## src/rtl/hash_target_filter_pkg.sv

```systemverilog
// Shared constants for the SHA-256 hash target filter.
// Hash width and default sizing used by the other SHA-256 blocks.
package hash_target_filter_pkg;

  localparam int HASH_W     = 256;
  localparam int DEPTH_DEF  = 8;
  localparam int TAG_W_DEF  = 32;
  localparam int DROP_W_DEF = 16;

endpackage

```

## src/rtl/hash_target_filter_if.sv

```systemverilog
// Result stream from the target filter to the host.
// Show-ahead valid/ready with hash and sequence tag.
interface hash_target_filter_if
  import hash_target_filter_pkg::*;
#(
  parameter int TAG_W = TAG_W_DEF
);

  logic [HASH_W-1:0] out_hash;
  logic [TAG_W-1:0]  out_tag;
  logic              out_vld;
  logic              out_rdy;

  modport master (
    output out_hash,
    output out_tag,
    output out_vld,
    input  out_rdy
  );

  modport slave (
    input  out_hash,
    input  out_tag,
    input  out_vld,
    output out_rdy
  );

endinterface

```

## src/rtl/sync_fifo_sa.sv

```systemverilog
// Show-ahead synchronous FIFO, async reset plus sync clear.
// A write into a full FIFO is accepted only alongside a read.
module sync_fifo_sa #(
  parameter int WIDTH = 288,
  parameter int DEPTH = 8
) (
  input  logic                   clk,
  input  logic                   rst_n,
  input  logic                   clr,
  input  logic                   wr_en,
  input  logic [WIDTH-1:0]       wr_data,
  input  logic                   rd_en,
  output logic [WIDTH-1:0]       rd_data,
  output logic                   full,
  output logic                   empty,
  output logic [$clog2(DEPTH):0] level
);

  localparam int AW = $clog2(DEPTH);

  logic [WIDTH-1:0] mem [DEPTH];
  logic [AW-1:0]    wp;
  logic [AW-1:0]    rp;
  logic             wr_ok;
  logic             rd_ok;

  assign empty   = (level == '0);
  assign full    = (level == (AW+1)'(DEPTH));
  assign rd_ok   = rd_en && !empty;
  assign wr_ok   = wr_en && (!full || rd_ok);
  assign rd_data = empty ? '0 : mem[rp];

  always_ff @(posedge clk) begin
    if (wr_ok && !clr)
      mem[wp] <= wr_data;
  end

  always_ff @(posedge clk or negedge rst_n) begin
    if (!rst_n) begin
      wp    <= '0;
      rp    <= '0;
      level <= '0;
    end else if (clr) begin
      wp    <= '0;
      rp    <= '0;
      level <= '0;
    end else begin
      if (wr_ok)
        wp <= wp + AW'(1);
      if (rd_ok)
        rp <= rp + AW'(1);
      if (wr_ok && !rd_ok)
        level <= level + (AW+1)'(1);
      else if (rd_ok && !wr_ok)
        level <= level - (AW+1)'(1);
    end
  end

endmodule

```

## src/rtl/hash_target_filter.sv

```systemverilog
// Tags each hash, keeps those strictly below target in a FIFO.
// Never stalls the hash core; hits lost to a full FIFO are counted.
module hash_target_filter
  import hash_target_filter_pkg::*;
#(
  parameter int DEPTH  = DEPTH_DEF,
  parameter int TAG_W  = TAG_W_DEF,
  parameter int DROP_W = DROP_W_DEF
) (
  input  logic                   clk,
  input  logic                   rst_n,
  input  logic [HASH_W-1:0]      target,
  input  logic                   target_wr,
  input  logic                   clr,
  input  logic [HASH_W-1:0]      in_hash,
  input  logic                   in_vld,
  hash_target_filter_if.master   out_if,
  output logic [TAG_W-1:0]       hash_cnt,
  output logic [TAG_W-1:0]       hit_cnt,
  output logic [DROP_W-1:0]      drop_cnt,
  output logic                   overflow,
  output logic [$clog2(DEPTH):0] fifo_level
);

  localparam int W = TAG_W + HASH_W;

  logic [HASH_W-1:0] tgt_q;
  logic [HASH_W-1:0] s1_hash;
  logic [TAG_W-1:0]  s1_tag;
  logic              s1_vld;
  logic              hit;
  logic              pop;
  logic              drop;
  logic              full;
  logic              empty;
  logic [W-1:0]      rd_data;

  assign hit  = s1_vld && (s1_hash < tgt_q);
  assign pop  = out_if.out_vld && out_if.out_rdy;
  assign drop = hit && full && !pop;

  assign out_if.out_vld = !empty;
  assign {out_if.out_tag, out_if.out_hash} = rd_data;

  always_ff @(posedge clk or negedge rst_n) begin
    if (!rst_n)
      tgt_q <= '0;
    else if (target_wr)
      tgt_q <= target;
  end

  always_ff @(posedge clk or negedge rst_n) begin
    if (!rst_n) begin
      s1_vld   <= 1'b0;
      s1_hash  <= '0;
      s1_tag   <= '0;
      hash_cnt <= '0;
    end else if (clr) begin
      s1_vld   <= 1'b0;
      hash_cnt <= '0;
    end else begin
      s1_vld <= in_vld;
      if (in_vld) begin
        s1_hash  <= in_hash;
        s1_tag   <= hash_cnt;
        hash_cnt <= hash_cnt + TAG_W'(1);
      end
    end
  end

  // hit_cnt includes hits the FIFO had no room for
  always_ff @(posedge clk or negedge rst_n) begin
    if (!rst_n) begin
      hit_cnt  <= '0;
      drop_cnt <= '0;
      overflow <= 1'b0;
    end else if (clr) begin
      hit_cnt  <= '0;
      drop_cnt <= '0;
      overflow <= 1'b0;
    end else begin
      if (hit)
        hit_cnt <= hit_cnt + TAG_W'(1);
      if (drop) begin
        overflow <= 1'b1;
        if (drop_cnt != '1)
          drop_cnt <= drop_cnt + DROP_W'(1);
      end
    end
  end

  sync_fifo_sa #(
    .WIDTH (W),
    .DEPTH (DEPTH)
  ) u_fifo (
    .clk     (clk),
    .rst_n   (rst_n),
    .clr     (clr),
    .wr_en   (hit),
    .wr_data ({s1_tag, s1_hash}),
    .rd_en   (out_if.out_rdy),
    .rd_data (rd_data),
    .full    (full),
    .empty   (empty),
    .level   (fifo_level)
  );

endmodule

```

## src/flat_wrapper.sv

```systemverilog
// flat-port wrapper written by rule: the top's interface ports become plain ports
module hash_target_filter_flat import hash_target_filter_pkg::*;
#(
  parameter int DEPTH  = DEPTH_DEF,
  parameter int TAG_W  = TAG_W_DEF,
  parameter int DROP_W = DROP_W_DEF
)
  (clk, rst_n, target, target_wr, clr, in_hash, in_vld, hash_cnt, hit_cnt, drop_cnt, overflow, fifo_level, out_if_out_hash, out_if_out_tag, out_if_out_vld, out_if_out_rdy);
  hash_target_filter_if #(.TAG_W(TAG_W)) out_if_i ();
  input  logic clk;
  input  logic rst_n;
  input  logic [HASH_W-1:0] target;
  input  logic target_wr;
  input  logic clr;
  input  logic [HASH_W-1:0] in_hash;
  input  logic in_vld;
  output logic [TAG_W-1:0] hash_cnt;
  output logic [TAG_W-1:0] hit_cnt;
  output logic [DROP_W-1:0] drop_cnt;
  output logic overflow;
  output logic [$clog2(DEPTH):0] fifo_level;
  output wire logic [$bits(out_if_i.out_hash)-1:0] out_if_out_hash;
  output wire logic [$bits(out_if_i.out_tag)-1:0] out_if_out_tag;
  output wire logic [$bits(out_if_i.out_vld)-1:0] out_if_out_vld;
  input wire logic [$bits(out_if_i.out_rdy)-1:0] out_if_out_rdy;
  assign out_if_out_hash = out_if_i.out_hash;
  assign out_if_out_tag = out_if_i.out_tag;
  assign out_if_out_vld = out_if_i.out_vld;
  assign out_if_i.out_rdy = out_if_out_rdy;
  hash_target_filter #(.DEPTH(DEPTH), .TAG_W(TAG_W), .DROP_W(DROP_W)) u_core (.clk(clk), .rst_n(rst_n), .target(target), .target_wr(target_wr), .clr(clr), .in_hash(in_hash), .in_vld(in_vld), .out_if(out_if_i), .hash_cnt(hash_cnt), .hit_cnt(hit_cnt), .drop_cnt(drop_cnt), .overflow(overflow), .fifo_level(fifo_level));
endmodule
```

## config.mk

```make
export PLATFORM = asap7
export DESIGN_NAME = hash_target_filter_flat
export DESIGN_NICKNAME = d
export VERILOG_FILES = /design/src/rtl/hash_target_filter_pkg.sv /design/src/rtl/hash_target_filter_if.sv /design/src/rtl/sync_fifo_sa.sv /design/src/rtl/hash_target_filter.sv /design/src/flat_wrapper.sv
export SDC_FILE = /design/constraint.sdc
export NUM_CORES = 2
export LEC_CHECK = 0
export ABC_AREA = 1
export BUFFER_PORTS_ARGS = -buffer_cell BUFx2_ASAP7_75t_R
export CORE_ASPECT_RATIO = 1.75
export CORE_MARGIN = 1
export CORE_UTILIZATION = 66
export CORNER = BC
export CTS_CLUSTER_SIZE = 30
export DETAILED_ROUTE_END_ITERATION = 12
export PLACE_DENSITY = 0.95
export SYNTH_ARGS = -nofsm -noshare
export SYNTH_HDL_FRONTEND = slang
export SYNTH_SLANG_ARGS = --single-unit
export TNS_END_PERCENT = 30
```

## constraint.sdc

```tcl
# times in ps, capacitances in fF
create_clock -name clk -period 545 [get_ports clk]
set_input_delay 27.25 -clock clk [delete_from_list [all_inputs] [get_ports clk]]
set_output_delay 27.25 -clock clk [all_outputs]
set_load 1 [all_outputs]
```

==> impl_summary.md <==
Finish
The proportion of layout cells with a drive suffix above 1 is 30.8%. At the end of the flow the core is filled with cells to 79.9%. Leaving out fill and tap cells, the most frequent cells in the layout are 4802 x BUFx2_ASAP7_75t_R, 3171 x AO21x1_ASAP7_75t_R, 2665 x NOR2x1_ASAP7_75t_R. The area of all placed cells without fillers is 2500 um2.

The antenna diode instance count is 0. The library cell used most frequently in the layout, excluding fill and tap cells, is BUFx2_ASAP7_75t_R. The net count of the finished layout is 21206.

The layout overhead on the synthesized area is 20.4%.

Run status
The checks that failed: hold timing, slew limit, setup timing. The flow ran to the end, but the final reports show violations.

Clocking
The cell sitting at the root of the clock tree is a BUFx16f_ASAP7_75t_R. TritonCTS built the clock tree. In this run, CTS created clock tree buffers numbering 140. The number of sinks driven by the clock tree is 2940. The maximum root-to-sink buffer count is 4. The number of levels the H-tree was split into is 4. The clock transition time at the flip-flop clock pins of the worst setup and hold paths is 51 ps. The insertion delay of the later-clocked pin in the worst-skew pair is 122 ps.

Synth
The cell count after synthesis came out at 15919. After synthesis, the share of flip-flops with an asynchronous set or reset is 21.6%. The synthesized design contains 2940 register bits. A synthesized cell averages 0.131 um2.

The count of different cell masters after synthesis is 47. In the synthesized netlist the dominant register cell turns out to be DFFHQNx1_ASAP7_75t_R. The post-synthesis instance area is 2080 um2. For this run, the number of Yosys warnings is 1. By area the synthesized netlist is led by DFFHQNx1_ASAP7_75t_R 32%, AO21x1_ASAP7_75t_R 13%, DFFASRHQNx1_ASAP7_75t_R 12%.

The sequential share of the synthesized area is 43.9%. The fraction of post-synthesis cell area in the top cell type by area is 32.3%. The leading area contributor after synthesis is DFFHQNx1_ASAP7_75t_R.

Power
Power spread over the standard cell area amounts to 10600 nW/um2. IR analysis of the VDD net gives a maximum drop of 8.83 mV. For this design the static power due to leakage is 1470 nW.

STA
At the pin with the least slew margin, the transition time is 454 ps. In the post-route analysis, the smallest setup slack over all paths is -51.3 ps. The achievable clock frequency is 1.68 GHz. The minimum clock period is 596 ps.

For the final database, setup skew stands at 32.8 ps. The number of max-slew violations in the final report was 58. Setup repair after global routing could not meet its margin everywhere. The hold violation count in the final report was 3. Across all hold checks on the routed design, the worst slack comes to -8.44 ps.

Measured against its own limit, the worst slew margin works out to -41.9%. The share of the clock period used by the worst path is 109%. The total of endpoints with negative setup slack in the final report is 269.

Worst setup path
Along the worst path, the maximum fanout reaches 48. The register-to-register path setup slack is -51 ps. The end of the worst register-to-register path is u_core.u_fifo.mem[5][188]. The worst register-to-register path has a depth of 20. STA puts the critical path data required time at 631 ps. STA classifies the critical path endpoint as a flip-flop.

At the worst endpoint, the arrival time is 682 ps. The category of the worst setup path launch point is a flip-flop. The critical path is of the reg -> reg type.

The launching point of the worst reg2reg path is u_core.s1_hash[108].

Floorplanning
The floorplan step set the die height to 76.2 um. The area of the placeable core is 3130 um2. Once the floorplan was initialized, standard cells occupied 66.3% of the core. The floorplan has 274 rows.

The I/O pin count is 892. The die is 44.4 um wide. The floorplan step defined a die boundary enclosing 3380 um2.

Detailed routing
The length of the first detailed-routing pass in iterations is 8. After detailed routing, the total wire length is 85.7 mm. The detailed router placed 199921 vias in this run.

The detailed-route vias per instance is 9.31. The initial detailed-routing violation count is 7756. For this run, design rule violations remaining after detail routing come to 0. The average wire per standard cell is 3.99 um.

The remaining antenna violation count is 0.

Placement
The post-placement cell area is 2130 um2. The congestion estimate from routability-driven global placement came to 0.600. Summed over all nets, the half-perimeter wirelength after detailed placement is 35.7 mm. The setup slack after placement is 29.9 ps. The count of input and output buffers is 891.

Job
Max-cap violations in this run came to 0.

GRT
The final global-route overflow total is 0. Entering global routing, the biggest net connects 122 pins. For this run, the total global-route usage over all layers was measured as 25.9%.

The via count of the first global-routing pass came to 170772. The wire length of the first global-routing pass is 107 mm.

Hold path
The path with the worst hold slack has its endpoint at u_core.tgt_q[114]. The path class of the lowest-slack min-delay path is in -> reg. The number of instances on the worst hold path is 8. The startpoint identified for the worst hold timing path is target[114].
[stage by stage]
step	total power [W]	hold slack [ps]	cells	TNS, ps
final	0.0266	-8.44	21472	-5188
after global routing	0.0266	-7.52	21472	-3631
after CTS	0.0251	-53.4	20997	0
after detailed placement	0.0178	39.1	17254	0
after global placement	0.0177	39.5	17254	0
after floorplan	0.0159	10.3	16554	0
[power by group]
part	internal, W	switching (W)	total, W
sequential	0.00917	0.00110	0.0103
combinational	0.00433	0.00502	0.00934
clock	0.00387	0.00313	0.00700
[final cells by class]
class	count	area (um2)
tie cells	636	27.8
well taps	686	20.0
inverters	1847	81.6
clock buffers	197	69.8
multi-input cells	9715	970
flip-flops and latches	2940	913
repair buffers	5407	414
clock inverters	44	5.04
fillers	7044	630
[cells in the mapped netlist, types with 202 or more instances]
cell and n:
AO21x1_ASAP7_75t_R 3171, NOR2x1_ASAP7_75t_R 2669, OAI21x1_ASAP7_75t_R 1477, AO221x1_ASAP7_75t_R 576, NAND2x1_ASAP7_75t_R 522, DFFHQNx1_ASAP7_75t_R 2304
NAND2x2_ASAP7_75t_R 219, INVx1_ASAP7_75t_R 1805, DFFASRHQNx1_ASAP7_75t_R 636, BUFx2_ASAP7_75t_R 1130, BUFx3_ASAP7_75t_R 202, AND3x1_ASAP7_75t_R 350
[per-layer routing]
metal	part of all wire (%)	global-route usage (%)	wire length [um]
M4	18	8.78	15600
M3	48	55.2	40900
M2	19	43.5	16200
M6	0.34	0.0588	290
M7	0.79	0.740	674
M5	14	19.1	12100
[sequential cells by signal (all words and copies together), names as in the netlist]
register and count:
u_core.u_fifo.mem 2304, u_core.s1_hash 256, u_core.tgt_q 256, u_core.hash_cnt 32, u_core.hit_cnt 32, u_core.s1_tag 32, u_core.drop_cnt 16, u_core.u_fifo.level 4
u_core.u_fifo.rp 3, u_core.u_fifo.wp 3, u_core.overflow 1, u_core.s1_vld 1
[worst max-delay path: stages (launching register included)]
cell	delay, ps
DFFASRHQNx1_ASAP7_75t_R	58
BUFx3_ASAP7_75t_R	26
XOR2x2_ASAP7_75t_R	26
NOR2x1_ASAP7_75t_R	10
NAND2x1_ASAP7_75t_R	11
NOR2x1_ASAP7_75t_R	15
INVx1_ASAP7_75t_R	10
NOR2x1_ASAP7_75t_R	9
INVx1_ASAP7_75t_R	9
NOR2x1_ASAP7_75t_R	20
NAND2x1_ASAP7_75t_R	23
AOI21x1_ASAP7_75t_R	24
OAI21x1_ASAP7_75t_R	19
NAND2x2_ASAP7_75t_R	15
NOR2x2_ASAP7_75t_R	16
NAND2x2_ASAP7_75t_R	26
NOR2x2_ASAP7_75t_R	26
BUFx6f_ASAP7_75t_R	28
BUFx12f_ASAP7_75t_R	41
AO21x1_ASAP7_75t_R	36
OAI21x1_ASAP7_75t_R	8
[worst max path at each step]
stage / start / end / slack [ps] / cells past startpoint
after floorplan: u_core.s1_hash[47] / u_core.u_fifo.mem[7][103] / 177 / 21
after global placement: u_core.s1_hash[105] / u_core.u_fifo.mem[1][185] / 32 / 21
after detailed placement: u_core.s1_hash[105] / u_core.u_fifo.mem[1][185] / 30 / 21
after CTS: u_core.s1_hash[97] / u_core.u_fifo.mem[1][164] / 20 / 19
after global routing: u_core.s1_hash[108] / u_core.u_fifo.mem[1][181] / -42 / 20
final: u_core.s1_hash[108] / u_core.u_fifo.mem[5][188] / -51 / 20
[kinds of logic (layout without fill, tap and decap cells)]
group                      count (synthesis)  after routing  synth area share (%)
xor gates and xnor gates                 201            201                  1.56
AOI/OAI and AO/OA                       5543           5543                  27.4
adders and majority gates                 53             53                 0.338
and+or+nand+nor                         3918           3918                  17.4
DFF                                     2940           2940                  43.9
other                                      1            636               0.00211
buffers and inverters                   3263           7495                  9.38
[timing repair]
item,in CTS,in global routing
hold endpoints to repair,930,127
resized for setup,0,6
setup buffers,0,76
hold buffers,3502,397
endpoints found under the setup margin,0,233
No activity file was read; power rests on OpenSTA's default activity.
